`src/rtl/qdec_pkg.sv`:
```
`default_nettype none
// ============================================================================
// Module      : qdec_pkg
// Description : Shared types, constants and the phase-transition classifier
//               for the quadrature decoder.
//               phase_t encodes {filtered A, filtered B} directly, so a state
//               can be cast from the two filter outputs with no lookup.
// Revision    : 1.0 - initial release
// ============================================================================
package qdec_pkg;

  typedef enum logic [1:0] {
    S00 = 2'b00,
    S01 = 2'b01,
    S11 = 2'b11,
    S10 = 2'b10
  } phase_t;

  localparam logic DIR_UP = 1'b1;
  localparam logic DIR_DN = 1'b0;

  // Classification of one sampled phase transition.
  typedef struct packed {
    logic legal;    // exactly one bit changed
    logic up;       // valid only with legal: A leads B
    logic illegal;  // both bits changed at once
  } step_t;

  // Up order is 00 -> 10 -> 11 -> 01 -> 00; the reverse order is down.
  function automatic step_t step_dir(input phase_t prev, input phase_t cur);
    step_t r;
    logic [1:0] diff;
    r    = '{legal: 1'b0, up: 1'b0, illegal: 1'b0};
    diff = prev ^ cur;
    if (diff == 2'b11) begin
      r.illegal = 1'b1;
    end else if (diff != 2'b00) begin
      r.legal = 1'b1;
      case (prev)
        S00:     r.up = (cur == S10);
        S10:     r.up = (cur == S11);
        S11:     r.up = (cur == S01);
        default: r.up = (cur == S00);
      endcase
    end
    return r;
  endfunction

endpackage : qdec_pkg
`default_nettype wire

```
`src/rtl/quad_input_filter.sv`:
```
`default_nettype none
// ============================================================================
// Module      : quad_input_filter
// Description : Two-flop synchronizer followed by a run-length glitch filter
//               for one asynchronous encoder line. The filtered output only
//               changes after FILT_LEN consecutive synchronized samples
//               disagree with it; any agreeing sample restarts the run.
// Ports       : clk  - system clock
//               rst  - asynchronous active-low reset (all state to 0)
//               din  - raw asynchronous input
//               dout - synchronized, filtered output
// Parameters  : FILT_LEN - required run length, 2..16
// Revision    : 1.0 - initial release
// ============================================================================
module quad_input_filter #(
  parameter int FILT_LEN = 4
) (
  input  logic clk,
  input  logic rst,
  input  logic din,
  output logic dout
);

  localparam int            CW       = $clog2(FILT_LEN);
  localparam logic [CW-1:0] RUN_LAST = CW'(FILT_LEN - 1);
  localparam logic [CW-1:0] RUN_INC  = CW'(1);

  logic          sync1;
  logic          sync2;
  logic          filt;
  logic [CW-1:0] run;

  // run holds the number of disagreeing samples already seen, so the
  // FILT_LEN-th disagreeing sample is the one that finds run == RUN_LAST.
  always_ff @(posedge clk or negedge rst) begin
    if (!rst) begin
      sync1 <= 1'b0;
      sync2 <= 1'b0;
      filt  <= 1'b0;
      run   <= '0;
    end else begin
      sync1 <= din;
      sync2 <= sync1;
      if (sync2 != filt) begin
        if (run == RUN_LAST) begin
          filt <= sync2;
          run  <= '0;
        end else begin
          run <= run + RUN_INC;
        end
      end else begin
        run <= '0;
      end
    end
  end

  assign dout = filt;

endmodule : quad_input_filter
`default_nettype wire

```
`src/rtl/quad_decoder.sv`:
```
`default_nettype none
// ============================================================================
// Module      : quad_decoder
// Description : x4 quadrature decoder. Filtered A/B phases drive a phase
//               state machine; each legal edge produces a one-cycle step
//               strobe and moves a WIDTH-bit position count up or down
//               (wrapping or saturating). A simultaneous change of both
//               phases sets a sticky error flag instead of counting.
// Ports       : clk   - system clock
//               rst   - asynchronous active-low reset
//               enc_a - encoder phase A (asynchronous)
//               enc_b - encoder phase B (asynchronous)
//               enc_z - index pulse (asynchronous), only with QDEC_INDEX_EN
//               clr   - synchronous clear of count and err
//               count - unsigned position count
//               dir   - last step direction, 1 = up (A leads B)
//               step  - one-cycle strobe per accepted step
//               err   - sticky illegal-transition flag
// Parameters  : WIDTH    - count width
//               FILT_LEN - glitch filter run length (2..16)
//               WRAP     - 1 = modulo count, 0 = saturate at 0 / 2^WIDTH-1
// Options     : QDEC_INDEX_EN - adds enc_z; a rising filtered index edge
//               while the phase state is S00 loads count with 0.
// Revision    : 1.0 - initial release
// ============================================================================
module quad_decoder
  import qdec_pkg::*;
#(
  parameter int WIDTH    = 5,
  parameter int FILT_LEN = 4,
  parameter int WRAP     = 1
) (
  input  logic             clk,
  input  logic             rst,
  input  logic             enc_a,
  input  logic             enc_b,
`ifdef QDEC_INDEX_EN
  input  logic             enc_z,
`endif
  input  logic             clr,
  output logic [WIDTH-1:0] count,
  output logic             dir,
  output logic             step,
  output logic             err
);

  localparam logic [WIDTH-1:0] CNT_MAX = '1;
  localparam logic [WIDTH-1:0] CNT_ONE = WIDTH'(1);
  localparam bit               SAT     = (WRAP == 0);

  logic             filt_a;
  logic             filt_b;
  phase_t           cur_phase;
  step_t            trans;
  logic             index_hit;

  phase_t           phase_q,  phase_d;
  logic [WIDTH-1:0] count_q,  count_d;
  logic             dir_q,    dir_d;
  logic             step_q,   step_d;
  logic             err_q,    err_d;

  // --------------------------------------------------------------------------
  // Input conditioning
  // --------------------------------------------------------------------------
  quad_input_filter #(.FILT_LEN(FILT_LEN)) u_filt_a (
    .clk  (clk),
    .rst  (rst),
    .din  (enc_a),
    .dout (filt_a)
  );

  quad_input_filter #(.FILT_LEN(FILT_LEN)) u_filt_b (
    .clk  (clk),
    .rst  (rst),
    .din  (enc_b),
    .dout (filt_b)
  );

`ifdef QDEC_INDEX_EN
  logic filt_z;
  logic z_q;

  quad_input_filter #(.FILT_LEN(FILT_LEN)) u_filt_z (
    .clk  (clk),
    .rst  (rst),
    .din  (enc_z),
    .dout (filt_z)
  );

  // Previous filtered index level, for rising-edge detection.
  always_ff @(posedge clk or negedge rst) begin
    if (!rst) begin
      z_q <= 1'b0;
    end else begin
      z_q <= filt_z;
    end
  end

  // Qualified by the registered phase, i.e. the state the mechanism was
  // resting in when the index mark arrived.
  assign index_hit = filt_z && !z_q && (phase_q == S00);
`else
  assign index_hit = 1'b0;
`endif

  // --------------------------------------------------------------------------
  // Phase state machine and outputs
  // --------------------------------------------------------------------------
  assign cur_phase = phase_t'({filt_a, filt_b});
  assign trans     = step_dir(phase_q, cur_phase);

  always_ff @(posedge clk or negedge rst) begin
    if (!rst) begin
      phase_q <= S00;
      count_q <= '0;
      dir_q   <= DIR_DN;
      step_q  <= 1'b0;
      err_q   <= 1'b0;
    end else begin
      phase_q <= phase_d;
      count_q <= count_d;
      dir_q   <= dir_d;
      step_q  <= step_d;
      err_q   <= err_d;
    end
  end

  // Priority on count, lowest to highest: step, index, clr.
  always_comb begin
    phase_d = cur_phase;  // always track, including after an illegal jump
    count_d = count_q;
    dir_d   = dir_q;
    step_d  = 1'b0;
    err_d   = err_q;

    if (trans.legal) begin
      step_d = 1'b1;
      if (trans.up) begin
        dir_d = DIR_UP;
        if (!SAT || (count_q != CNT_MAX)) begin
          count_d = count_q + CNT_ONE;
        end
      end else begin
        dir_d = DIR_DN;
        if (!SAT || (count_q != '0)) begin
          count_d = count_q - CNT_ONE;
        end
      end
    end

    if (trans.illegal) begin
      err_d = 1'b1;
    end

    if (index_hit) begin
      count_d = '0;
    end

    if (clr) begin
      count_d = '0;
      err_d   = 1'b0;
    end
  end

  assign count = count_q;
  assign dir   = dir_q;
  assign step  = step_q;
  assign err   = err_q;

endmodule : quad_decoder
`default_nettype wire

```
`config.mk`:
```
export PLATFORM = ihp-sg13g2
export DESIGN_NAME = quad_decoder
export DESIGN_NICKNAME = d
export VERILOG_FILES = /design/src/rtl/qdec_pkg.sv /design/src/rtl/quad_input_filter.sv /design/src/rtl/quad_decoder.sv
export SDC_FILE = /design/constraint.sdc
export NUM_CORES = 1
export LEC_CHECK = 0
export ABC_AREA = 1
export BUFFER_PORTS_ARGS = -buffer_cell sg13g2_buf_2
export CORE_AREA = 20 20 83 86
export CTS_BUF_LIST = sg13g2_buf_4 sg13g2_buf_8
export DETAILED_ROUTE_END_ITERATION = 12
export DIE_AREA = 0 0 103 106
export PLACE_DENSITY = 0.59
export SLEW_MARGIN = 20
export SYNTH_ARGS = -nofsm -noshare
export SYNTH_HDL_FRONTEND = slang
export SYNTH_SLANG_ARGS = --single-unit
export TNS_END_PERCENT = 10
```
`constraint.sdc`:
```
create_clock -name clk -period 3.1 [get_ports clk]
set_input_delay 0.31 -clock clk [delete_from_list [all_inputs] [get_ports clk]]
set_output_delay 0.31 -clock clk [all_outputs]
set_load 0.1 [all_outputs]
```
`ihp-sg13g2_excerpts/config.mk`:
```
# From ihp-sg13g2/config.mk (excerpt)
# The design's config.mk overrides what is set with ?=.
export DONT_USE_CELLS += \
sg13g2_lgcp_1 \
sg13g2_sighold \
sg13g2_slgcp_1 \
sg13g2_dfrbp_2
export IO_PLACER_V ?= Metal2
export IO_PLACER_H ?= Metal3
export MIN_ROUTING_LAYER    ?= Metal2
export MAX_ROUTING_LAYER    ?= Metal5
```
`ihp-sg13g2_excerpts/tech.lef`:
```
# From ihp-sg13g2/lef/sg13g2_tech.lef (excerpt)
LAYER Metal2
  TYPE ROUTING ;
  DIRECTION VERTICAL ;
  PITCH 0.48 ;
  WIDTH 0.20 ;
END Metal2
LAYER Metal3
  TYPE ROUTING ;
  DIRECTION HORIZONTAL ;
  PITCH 0.42 ;
  WIDTH 0.20 ;
END Metal3
LAYER Metal4
  TYPE ROUTING ;
  DIRECTION VERTICAL ;
  PITCH 0.48 ;
  WIDTH 0.20 ;
END Metal4
LAYER Metal5
  TYPE ROUTING ;
  DIRECTION HORIZONTAL ;
  PITCH 0.42 ;
  WIDTH 0.20 ;
END Metal5
# From ihp-sg13g2/lef/sg13g2_stdcell.lef (excerpt)
SITE CoreSite
  CLASS CORE ;
  SIZE 0.48 BY 3.78 ;
END CoreSite
```
`ihp-sg13g2_excerpts/setRC.tcl`:
```
# From ihp-sg13g2/setRC.tcl (excerpt)
# kohm/um and pF/um, for estimates until the routed wires are extracted.
set_layer_rc -layer Metal2 -resistance 2.53519E-03 -capacitance 1.69121E-04
set_layer_rc -layer Metal3 -resistance 1.54329E-03 -capacitance 1.82832E-04
set_layer_rc -layer Metal4 -resistance 6.31424E-04 -capacitance 1.66454E-04
set_layer_rc -layer Metal5 -resistance 6.84051E-04 -capacitance 8.57431E-05
set_wire_rc -signal -resistance 2.07259E-03 -capacitance 1.73072E-04
set_wire_rc -clock -resistance 2.48603E-03 -capacitance 1.44812E-04
```
`ihp-sg13g2_excerpts/cells.lib`:
```
/* Excerpt of the cell library that the flow read, with its values unchanged. Cells: for some kinds
   of gate, the type with the most instances after synthesis of run 1. It also covers part of the
   worst setup path after synthesis of run 1. Delay tables are given for some arcs of that path, cut
   to the rows and columns near its slews and loads. Of an arc's conditions, only those that set its
   delay on the path are kept. The other tables are samples, cut to their first index points.
   Everything else is left out. */
/* ihp-sg13g2/lib/sg13g2_stdcell_typ_1p20V_25C.lib */
library (sg13g2_stdcell_typ_1p20V_25C) {
  delay_model : table_lookup;
  capacitive_load_unit (1,pf);
  leakage_power_unit : "1pW";
  time_unit : "1ns";
  voltage_unit : "1V";
  nom_temperature : 25;
  nom_voltage : 1.2;
  operating_conditions (sg13g2_stdcell_typ_1p20V_25C) {
    process : 1;
    temperature : 25;
    voltage : 1.2;
  }
  power_lut_template (POWER_7x7ds1) {
    variable_1 : input_transition_time;
    variable_2 : total_output_net_capacitance;
  }
  lu_table_template (TIMING_DELAY_7x7ds1) {
    variable_1 : input_net_transition;
    variable_2 : total_output_net_capacitance;
  }
  power_lut_template (passive_POWER_7x1ds1) {
    variable_1 : input_transition_time;
  }
  cell (sg13g2_a21oi_1) {
    area : 9.072;
    pin (Y) {
      direction : "output";
      function : "!((A1*A2)+B1)";
      timing () {
        related_pin : "B1";
        timing_sense : negative_unate;
        timing_type : combinational;
        when : "(A1 * !A2)";
        cell_rise (TIMING_DELAY_7x7ds1) {
          index_1 ("0.0186, 0.0966, 0.174, 0.3294");
          index_2 ("0.001, 0.0234, 0.039");
          values ( \
            "0.0442518, 0.177882, 0.26846", \
            "0.0714742, 0.213119, 0.303945", \
            "0.0880628, 0.246723, 0.338496", \
            "0.110441, 0.306734, 0.407092" \
          );
        }
      }
    }
    pin (A1) {
      direction : "input";
      capacitance : 0.00301392;
    }
    pin (A2) {
      direction : "input";
      capacitance : 0.00304949;
    }
    pin (B1) {
      direction : "input";
      capacitance : 0.00287829;
    }
  }
  cell (sg13g2_dfrbpq_1) {
    area : 48.9888;
    cell_leakage_power : 510.516;
    pin (Q) {
      direction : "output";
      function : "IQ";
      timing () {
        related_pin : "CLK";
        timing_sense : non_unate;
        timing_type : rising_edge;
        cell_rise (TIMING_DELAY_7x7ds1) {
          index_1 ("0.0186, 0.0966, 0.174");
          index_2 ("0.0648, 0.108, 0.18");
          values ( \
            "0.336742, 0.456284, 0.655461", \
            "0.374646, 0.494267, 0.693571", \
            "0.400172, 0.519756, 0.718981" \
          );
        }
      }
    }
    pin (CLK) {
      direction : "input";
      capacitance : 0.00276968;
      internal_power () {
        rise_power (passive_POWER_7x1ds1) {
          index_1 ("0.0186, 0.0966");
          values ( \
            "0.0110468, 0.0106605" \
          );
        }
      }
    }
    pin (D) {
      direction : "input";
      capacitance : 0.00141962;
    }
    pin (RESET_B) {
      direction : "input";
      capacitance : 0.00508666;
    }
    ff (IQ,IQN) {
      clear : "RESET_B'";
      clocked_on : "CLK";
      next_state : "D";
    }
  }
  cell (sg13g2_inv_1) {
    area : 5.4432;
    cell_leakage_power : 63.0032;
    pin (Y) {
      direction : "output";
      function : "!(A)";
      timing () {
        related_pin : "A";
        timing_sense : negative_unate;
        timing_type : combinational;
        cell_fall (TIMING_DELAY_7x7ds1) {
          index_1 ("0.3294, 0.6408, 1.263");
          index_2 ("0.001, 0.0234");
          values ( \
            "0.0639681, 0.20284", \
            "0.0825663, 0.278092", \
            "0.10692, 0.382434" \
          );
        }
      }
    }
    pin (A) {
      direction : "input";
      capacitance : 0.00286745;
    }
  }
  cell (sg13g2_nand2_1) {
    area : 7.2576;
    cell_leakage_power : 81.2456;
    pin (Y) {
      direction : "output";
      function : "!(A*B)";
      timing () {
        related_pin : "A";
        timing_sense : negative_unate;
        timing_type : combinational;
        cell_rise (TIMING_DELAY_7x7ds1) {
          index_1 ("0.0186, 0.0966");
          index_2 ("0.001, 0.0234");
          values ( \
            "0.022718, 0.0868603", \
            "0.0437056, 0.129513" \
          );
        }
      }
      internal_power () {
        related_pin : "B";
        rise_power (POWER_7x7ds1) {
          index_1 ("0.0186, 0.0966");
          index_2 ("0.001, 0.0234, 0.039");
          values ( \
            "0.00191815, 0.00206323, 0.00203896", \
            "0.00176814, 0.00192937, 0.00193448" \
          );
        }
      }
    }
    pin (A) {
      direction : "input";
      capacitance : 0.00288593;
    }
    pin (B) {
      direction : "input";
      capacitance : 0.00297812;
    }
  }
  cell (sg13g2_nand3_1) {
    area : 9.072;
    pin (Y) {
      direction : "output";
      function : "!(A*B*C)";
      timing () {
        related_pin : "A";
        timing_sense : negative_unate;
        timing_type : combinational;
        cell_rise (TIMING_DELAY_7x7ds1) {
          index_1 ("0.0186, 0.0966");
          index_2 ("0.001, 0.0234");
          values ( \
            "0.0256186, 0.0893872", \
            "0.0492942, 0.132368" \
          );
        }
        cell_fall (TIMING_DELAY_7x7ds1) {
          index_1 ("0.0186, 0.0966");
          index_2 ("0.001, 0.0234");
          values ( \
            "0.0439296, 0.180243", \
            "0.0694206, 0.217081" \
          );
        }
      }
    }
    pin (A) {
      direction : "input";
      capacitance : 0.00287977;
    }
    pin (B) {
      direction : "input";
      capacitance : 0.00300949;
    }
    pin (C) {
      direction : "input";
      capacitance : 0.00297917;
    }
  }
  cell (sg13g2_nor2_1) {
    area : 7.2576;
    cell_leakage_power : 82.9235;
    pin (Y) {
      direction : "output";
      function : "!(A+B)";
    }
    pin (A) {
      direction : "input";
      capacitance : 0.00304068;
    }
    pin (B) {
      direction : "input";
      capacitance : 0.00291906;
    }
  }
  cell (sg13g2_xor2_1) {
    area : 14.5152;
    cell_leakage_power : 184.817;
    pin (X) {
      direction : "output";
      function : "(A^B)";
    }
    pin (A) {
      direction : "input";
      capacitance : 0.00574527;
    }
    pin (B) {
      direction : "input";
      capacitance : 0.00513561;
    }
  }
}
```
Word-level counts from Yosys, hierarchy flattened. Index checks and enable logic that the tools add are counted.

Flip-flop bits (word level): 20. Bits in latches: 0. RAM bits: 0. Memory bits (read-only): 0. Input bits: 5. Memories: 0.

$add $sub $neg: 4. Multipliers: 0. Divide/modulo/power cells: 0. Magnitude comparators: 0. Equality and inequality tests: 10. Shifts and indexed selects: 0. Muxes and demuxes: 15. Bitwise gates (word level): 1. Reduce and logical (&&, ||, !) cells: 7.

Operator list (count): $mux W5 (3); $eq A2 B2 Y1 const B (7); $mux W2 (6); $reduce_bool A2 Y1 (3); $add A5 B1 Y5 const B (1); $mux W1 (5); $sub A5 B1 Y5 const B (1); $add A2 B1 Y2 const B (2); $logic_not A2 Y1 (2); $reduce_and A2 Y1 (2); $pmux W1 S3 (1); $eq A2 B1 Y1 const B (1); $ne A1 B1 Y1 (2); $xor A2 B2 Y2 (1).

Depth between registers and ports, before layout. Gate-level depths: netlist of run 1.

Depth in word-level cells: 7. Gate-level depth with buffers: 9. Gate-level depth less buffers: 9.

Modules after synthesis. From an unflattened synthesis of run 1, not the netlist that was laid out.

Cells, all modules: 88. Area total of the unflattened synthesis: 1613.0 um2.

By module, submodules not included: quad_decoder (times used 1, cells an instance 62, area each 974.3 um2); quad_input_filter (times used 2, cells an instance 13, area each 319.3 um2).

Worst setup path before layout of run 1. OpenSTA, ideal clock, no wires.

Kind: register to register. Start point: register count_q[1], in the netlist count[1]. End point: register count_q[4], in the netlist count[4]. Setup time: 0.121 ns. Data arrival time: 1.041 ns. Data required time: 2.979 ns. Slack: 1.938 ns. Stages on the path, launching flop included: 10. Path buffers: 0. Clock period less this slack: 1.162 ns. Cell sequence: dfrbpq_1 > inv_1 > a21oi_1 > a21oi_2 > nand2_2 > nand3_1 > nand2_1 > nand2_1 > nand3_1 > nand2_1.

Longest elaborated chain between the ends: 4. Elaborated cells on any way between the ends: 5. Those cells by class: add/sub: 2; mux: 3.

Ends and longest elaborated chain: start: declaration (line quad_decoder.sv:58) `logic [WIDTH-1:0] count_q, count_d;`; start signal: assignment (line quad_decoder.sv:122) `count_q <= count_d;`; $sub A5 B1 Y5 / $add A5 B1 Y5 (equally long branches) (line quad_decoder.sv:147, quad_decoder.sv:142); $mux W5 (*) (line quad_decoder.sv:139) `if (trans.up) begin`; $mux W5 (*) (line quad_decoder.sv:137) `if (trans.legal) begin`; $mux W5 (*) (line quad_decoder.sv:160) `if (clr) begin`.

Every way passes the cells marked *; elsewhere a longest branch is shown, timed or not. The select of a mux whose other input is x is not followed. A chain may end at the register's enable or synchronous reset.

Worst setup path after layout of run 1.
Start point: register u_filt_a.filt, in the netlist u_filt_a.dout. End point: register count_q[4], in the netlist count[4].

Longest elaborated chain between the ends: 7. Elaborated cells on any way between the ends: 14. Those cells by class: eq/ne: 4; mux: 6; bitwise: 1; reduce/logical: 3.

Ends and longest elaborated chain: start: declaration (line quad_input_filter.sv:30) `logic filt;`; start signal: assignment (line quad_input_filter.sv:46) `filt <= sync2;`; $eq A2 B1 Y1, or another cell as far along (line qdec_pkg.sv:42) `S11: r.up = (cur == S01);`; $pmux W1 S3 / $reduce_bool A2 Y1 (equally long branches) (line qdec_pkg.sv:39, qdec_pkg.sv:37); $mux W2 (line qdec_pkg.sv:37) `end else if (diff != 2'b00) begin`; $mux W2 (*) (line qdec_pkg.sv:35) `if (diff == 2'b11) begin`; $mux W5 (line quad_decoder.sv:139); $mux W5 (line quad_decoder.sv:137); $mux W5 (line quad_decoder.sv:160).

Marked as above.

The excerpt's cells in the synthesized netlist of run 1.
Instances and area: dfrbpq_1 (count 20, total area 979.8 um2); nand2_1 (count 14, total area 101.6 um2); inv_1 (count 9, total area 49.0 um2); nor2_1 (count 6, total area 43.5 um2); xor2_1 (count 5, total area 72.6 um2); nand3_1 (count 5, total area 45.4 um2); a21oi_1 (count 2, total area 18.1 um2); other types (13) (count 23, total area 273.9 um2); all cells (count 84, total area 1583.9 um2).

Slew, load and delay along the worst setup path after synthesis of run 1. OpenSTA, ideal clock, no wires.

Kind: register to register. Clock arrival at the launching flip-flop: 0.0000 ns.

Arc by arc: dfrbpq_1 (arc CLK -> Q, edges rise -> rise, slew at the input 0.0000 ns, fanout 2, output load 0.1029 pF, arc delay 0.4332 ns, output arrival 0.4332 ns); inv_1 (arc A -> Y, edges rise -> fall, slew at the input 0.4219 ns, fanout 3, output load 0.0089 pF, arc delay 0.1247 ns, output arrival 0.5579 ns); a21oi_1 (arc B1 -> Y, edges fall -> rise, slew at the input 0.0975 ns, fanout 2, output load 0.0088 pF, arc delay 0.1209 ns, output arrival 0.6788 ns); a21oi_2 (arc B1 -> Y, edges rise -> fall, slew at the input 0.1086 ns, fanout 2, output load 0.0106 pF, arc delay 0.0586 ns, output arrival 0.7374 ns); nand2_2 (arc A -> Y, edges fall -> rise, slew at the input 0.1023 ns, fanout 3, output load 0.0089 pF, arc delay 0.0555 ns, output arrival 0.7930 ns); nand3_1 (arc A -> Y, edges rise -> fall, slew at the input 0.0482 ns, fanout 2, output load 0.0057 pF, arc delay 0.0830 ns, output arrival 0.8760 ns); nand2_1 (arc A -> Y, edges fall -> rise, slew at the input 0.0755 ns, fanout 1, output load 0.0029 pF, arc delay 0.0449 ns, output arrival 0.9209 ns); nand2_1 (arc A -> Y, edges rise -> fall, slew at the input 0.0472 ns, fanout 1, output load 0.0028 pF, arc delay 0.0468 ns, output arrival 0.9677 ns); nand3_1 (arc A -> Y, edges fall -> rise, slew at the input 0.0343 ns, fanout 1, output load 0.0029 pF, arc delay 0.0362 ns, output arrival 1.0039 ns); nand2_1 (arc A -> Y, edges rise -> fall, slew at the input 0.0373 ns, fanout 1, output load 0.0014 pF, arc delay 0.0375 ns, output arrival 1.0414 ns).

Data arrival time: 1.0414 ns. Data required time: 2.9794 ns. Slack: 1.9380 ns.

==> metrics.cfg, run 1 <==
[clock_tree]
tritoncts=built
cts_setup_buffers=0
h-tree-depth=2
clock_latency_ps=190
path_clk_slew_ps=40
cts_resized=0
clock_path_buffers=2
cts_hold_buf=0
clock-sinks=20
cts_buffers=5
clockRootBuffer=buf_4

[critical_path]
crit_type=flip-flop to flip-flop
end_kind=flip-flop
worstPathMaxFanout=5
required_ps=3170
crit_arrival_ps=1220
critPathLaunchType=flip-flop

[detailed_routing]
metal3WireLength_um=1120
wl_per_cell_um=20.5
vias=577
wl_um=2120
wl_metal4_um=21
firstDrtPassIters=2
drt_iter0_drc=12
drc=0
wl_metal2_um=978
highest_layer=Metal4
vias_per_cell=5.60
antenna_left=0

[pwr]
peakVddDrop_mv=2.03
power_density_nw_per_um2=643
power.total_mw=1.14
power.leakage_nw=133

[synthesis]
synth_nets=89
avgSynthCellArea_um2=18.9
synth_seq_area_share_pct=61.9
yosysUniqueCellTypes=20
syn_inst=84
syn-cell-area_um2=1580
ys_ff_latch=20
yosys_warnings=1

[cells_and_area]
design_area_um2=1780
antennaDiodeCount=0
nNetsFinal=110
final_cell_mix=dfrbpq_1 (20), nand2_1 (14), buf_2 (12)
drive_gt1_share_pct=23.3
syn_to_final_growth_pct=12.4
final_common_cell=dfrbpq_1
final_util_pct=47.2

[floorplanning]
tap-cell-count=0
die_height_um=106
core_um2=3770
row_count=16
dieArea_um2=10900
io_pins=13
die_w_um=103
start_util_pct=42.0

[job]
drv_cap=0

[placed_design]
place_hpwl_um=1600
pre_cts_ws_ps=1980
placed_cell_area_um2=1710
place.gp.congestion=0.481
place.port_buffers=12

[timing]
hold_violations=0
rsz0062_at_grt=no
tightest_slew_ps=216
slew_headroom_pct=91.4
fin_ws_ps=1950
min_period_over_period_pct=37.2
max_freq_ghz=0.868
finClkSkew_ps=2.75
drv_fanout=0
maxSlewViolCount=0
setup_viol=0
finalSetupTns_ps=0
min_period_ps=1150

[status]
outcome=completed

[grt]
grt_pass1_vias=634
grtUsageTotal_pct=3.22
grt_max_degree=9
grt_overflow=0
grt_pass1_wl_um=3580
antenna_found_initial=0

[hold_path]
hold_path_class=flip-flop to flip-flop

## Yosys cell counts (all sizes together)
library cell	n	area share (%)
dfrbpq	20	62
nand2	17	8.5
inv	9	3.1
nor2	6	2.7
nand3	5	2.9
o21ai	5	2.9
xor2	5	4.6
xnor2	4	3.7
a21oi	3	2.1
mux2	2	2.4
nand2b	2	1.5
nor2b	2	1.4
nor3	2	1.1
a22oi	1	0.68
nand4	1	0.69
## flip-flops by register name, indices dropped and copies added, names as in the netlist
name / flops
count: 5
phase_q: 2
u_filt_a.run: 2
u_filt_b.run: 2
dir: 1
err: 1
step: 1
u_filt_a.dout: 1
u_filt_a.sync1: 1
u_filt_a.sync2: 1
u_filt_b.dout: 1
u_filt_b.sync1: 1
u_filt_b.sync2: 1
## path summary, 6_finish.rpt
kind	startpoint	endpoint	slack (ps)	cells after the start
worst max register to register	u_filt_a.dout	count[4]	1950	9
worst min register to register	u_filt_b.sync1	u_filt_b.sync2	200	0
min in group asynchronous	rst	count[0]	370	1
worst max-delay path	u_filt_a.dout	count[4]	1950	9
max in group asynchronous	rst	dir	2230	3
worst min-delay path	u_filt_b.sync1	u_filt_b.sync2	200	0
## worst max-delay path, cell delays in order, from the launching register on
cell and delay (ps):
dfrbpq_1 240, xor2_1 200, nand3_1 140, a21oi_2 110, nand2_2 80, nand3_1 60
nand2_1 60, nand2_1 40, nand3_1 60, nand2_1 40
## layout make-up
| type | instances | area (um2) |
|---|---|---|
| Inverter | 9 | 49.0 |
| Fill cell | 224 | 1990 |
| Sequential cell | 20 | 980 |
| Timing Repair Buffer | 14 | 123 |
| Multi-Input combinational cell | 55 | 555 |
| Clock buffer | 5 | 72.6 |
## routing by layer
layer	GRT usage, %	up-vias
Metal1	-	325
Metal4	0	0
Metal2	6.71	248
Metal5	0	-
Metal3	6.19	4
## power by group
group | switching, mW | internal, mW | total [mW]
logic | 0.334 | 0.169 | 0.503
registers | 0.0409 | 0.488 | 0.529
clock network | 0.0530 | 0.0592 | 0.112
total | 0.428 | 0.716 | 1.14
## through the flow
stage | std cells | hold slack, ps
2_1_floorplan | 84 | 184
6_report | 103 | 196
3_3_place_gp | 98 | 186
3_5_place_dp | 98 | 186
5_1_grt | 103 | 190
4_1_cts | 103 | 197
## cell families after synthesis
group	Yosys count	synth area share, %
AOI/OAI and AO/OA	9	5.61
xor gates and xnor gates	9	8.25
buffers and inverters	9	3.09
DFF	20	61.9
muxes	2	2.41
and+or+nand+nor	35	18.8
Power figures use the tool's default switching activity.
==> run 2, diff against run 1 <==
--- a/config.mk
+++ b/config.mk
@@ -5,13 +5,13 @@
 export SDC_FILE = /design/constraint.sdc
 export NUM_CORES = 1
 export LEC_CHECK = 0
-export ABC_AREA = 1
+export ABC_AREA = 0
 export BUFFER_PORTS_ARGS = -buffer_cell sg13g2_buf_2
 export CORE_AREA = 20 20 83 86
 export CTS_BUF_LIST = sg13g2_buf_4 sg13g2_buf_8
 export DETAILED_ROUTE_END_ITERATION = 12
 export DIE_AREA = 0 0 103 106
-export PLACE_DENSITY = 0.59
+export PLACE_DENSITY = 0.62
 export SLEW_MARGIN = 20
 export SYNTH_ARGS = -nofsm -noshare
 export SYNTH_HDL_FRONTEND = slang
==> constraint.sdc (replaced) <==
create_clock -name clk -period 1.1 [get_ports clk]
set_input_delay 0.11 -clock clk [delete_from_list [all_inputs] [get_ports clk]]
set_output_delay 0.11 -clock clk [all_outputs]
set_load 0.1 [all_outputs]
==> metrics.cfg, run 2 <==
[status]
outcome=completed

[pwr]
peakVddDrop_mv=9.64
power_density_nw_per_um2=1640
power.total_mw=3.26
power_frac_clock_pct=10.7
p_switching_mw=1.22
power.leakage_nw=120
intPower_mw=2.03
switching_share_pct=37.6
comb_power_share_pct=43.3
pwr-share-seq_pct=46.0

[critical_path]
worstPathMaxFanout=7
end_kind=flip-flop
crit_arrival_ps=1040
required_ps=1170
r2r_cells=4
crit_type=flip-flop to flip-flop
critPathLaunchType=flip-flop

[detailed_routing]
vias=740
drc=0
firstDrtPassIters=4
wl_um=2660
antenna_left=0
vias_per_cell=6.22
drt_iter0_drc=38
wl_per_cell_um=22.3

[clock_tree]
h-tree-depth=2
clock-sinks=20
path_clk_slew_ps=40
cts_setup_buffers=0
cts_resized=0
clock_path_buffers=2
clock_latency_ps=190
tritoncts=built
clockRootBuffer=buf_4
cts_buffers=5

[cells_and_area]
fillers=219
drive_gt1_share_pct=17.6
seq_area_um2=982
design_area_um2=1990
syn_to_final_growth_pct=17.5
final_cell_mix=dfrbpq_1 (19), buf_2 (12), nor2_1 (10)
nNetsFinal=123
antennaDiodeCount=0
multi_input_area_um2=668
final_util_pct=52.6
final_common_cell=dfrbpq_1
largest_reg_flops=5

[synthesis]
yosysMostFrequentCell=dfrbpq_1
synth_common_cells=dfrbpq_1 (20), nor2_1 (10), xnor2_1 (7), nand3_1 (6), nor3_1 (5)
yosys_warnings=1
syn-cell-area_um2=1690
synth_ff_type=dfrbpq_1
yosys-top-cells-area=dfrbpq_1 (58%), xnor2_1 (6.0%), nor2_1 (4.3%)
synth_nets=94
synth_seq_area_share_pct=57.9
yosysUniqueCellTypes=26
synth_top_cell_by_area=dfrbpq_1
synth_top_area_share_pct=57.9
ys_ff_latch=20
syn_inst=89
avgSynthCellArea_um2=19.0

[grt]
grt_max_degree=9
antenna_found_initial=0
grt_overflow=0
grt_pass1_vias=684
grtUsageTotal_pct=3.69
grt_pass1_wl_um=4160

[job]
drv_cap=0

[hold_path]
hold_path_class=input port to async pin

[timing]
finalSetupTns_ps=0
min_period_ps=976
max_freq_ghz=1.02
slew_headroom_pct=89.0
setup_viol=0
tightest_slew_ps=275
drv_fanout=0
hold_violations=0
min_period_over_period_pct=88.7
finClkSkew_ps=2.68
rsz0062_at_grt=no
maxSlewViolCount=0

[placed_design]
placed_cell_area_um2=1870
place.gp.congestion=0.473
place_hpwl_um=2020
place.port_buffers=12

[floorplanning]
row_count=16
dieArea_um2=10900
tap-cell-count=0
core_um2=3770
start_util_pct=44.8
io_pins=13
die_w_um=103
die_height_um=106

==> run 2: path summary, 6_finish.rpt <==
kind	start	endpoint	slack, ps
max	u_filt_b.dout	count[1]	120
min	rst	u_filt_b.run[0]	120
max reg2reg	u_filt_b.dout	count[1]	120
min reg2reg	u_filt_a.sync1	u_filt_a.sync2	200
max in group asynchronous	rst	dir	710
min in group clk	u_filt_a.sync1	u_filt_a.sync2	200
==> run 2: cells by family after synthesis <==
logic type / after synthesis / share of synthesized area [%]
AND/OR/NAND/NOR: 44 / 24.1
flip-flops: 20 / 57.9
multiplexers: 2 / 2.25
AO/OA/AOI/OAI: 7 / 4.50
buffers and inverters: 6 / 2.58
XOR/XNOR: 10 / 8.58
==> run 2: through the flow <==
step | worst slack [ps] | std cells | hold slack [ps]
2_1_floorplan | 5.16 | 89 | 142
3_3_place_gp | 140 | 109 | 189
5_1_grt | 18.8 | 119 | 99.0
3_5_place_dp | 130 | 109 | 184
4_1_cts | 122 | 119 | 108
6_report | 124 | 119 | 116
==> run 2: final cells by class <==
cell class | count | share of cell area [%]
clock inverter | 3 | 0.822
inverter | 4 | 1.37
sequential | 20 | 49.4
timing repair buffer | 24 | 11.1
multi-input combinational | 63 | 33.6
clock buffer | 5 | 3.65
==> run 2: power by group through the flow <==
stage	logic [mW]	registers, mW	clock network [mW]
floorplan	0.697	1.87	0
global placement	1.39	1.51	0
detailed placement	1.40	1.52	0
CTS	1.41	1.50	0.364
global route	1.51	1.52	0.392
finish	1.41	1.50	0.347
==> run 2: routing by layer <==
layer,up-vias,routed length (um),GRT usage [%]
Metal3,12,1190,5.79
Metal1,388,-,-
Metal4,0,89,0
Metal2,340,1380,9.52
Metal5,-,0,0
==> run 2: critical path, cell delays in order, from the launching register on <==
cell	delay, ps
dfrbpq_1	250
xor2_1	140
or2_1	200
a221oi_1	160
nand3b_1	100
==> run 2: what timing repair did <==
item                                    4_1_cts  5_1_grt
hold endpoints to repair                      2        0
endpoints found under the setup margin        0        0
hold buffers                                  2        0
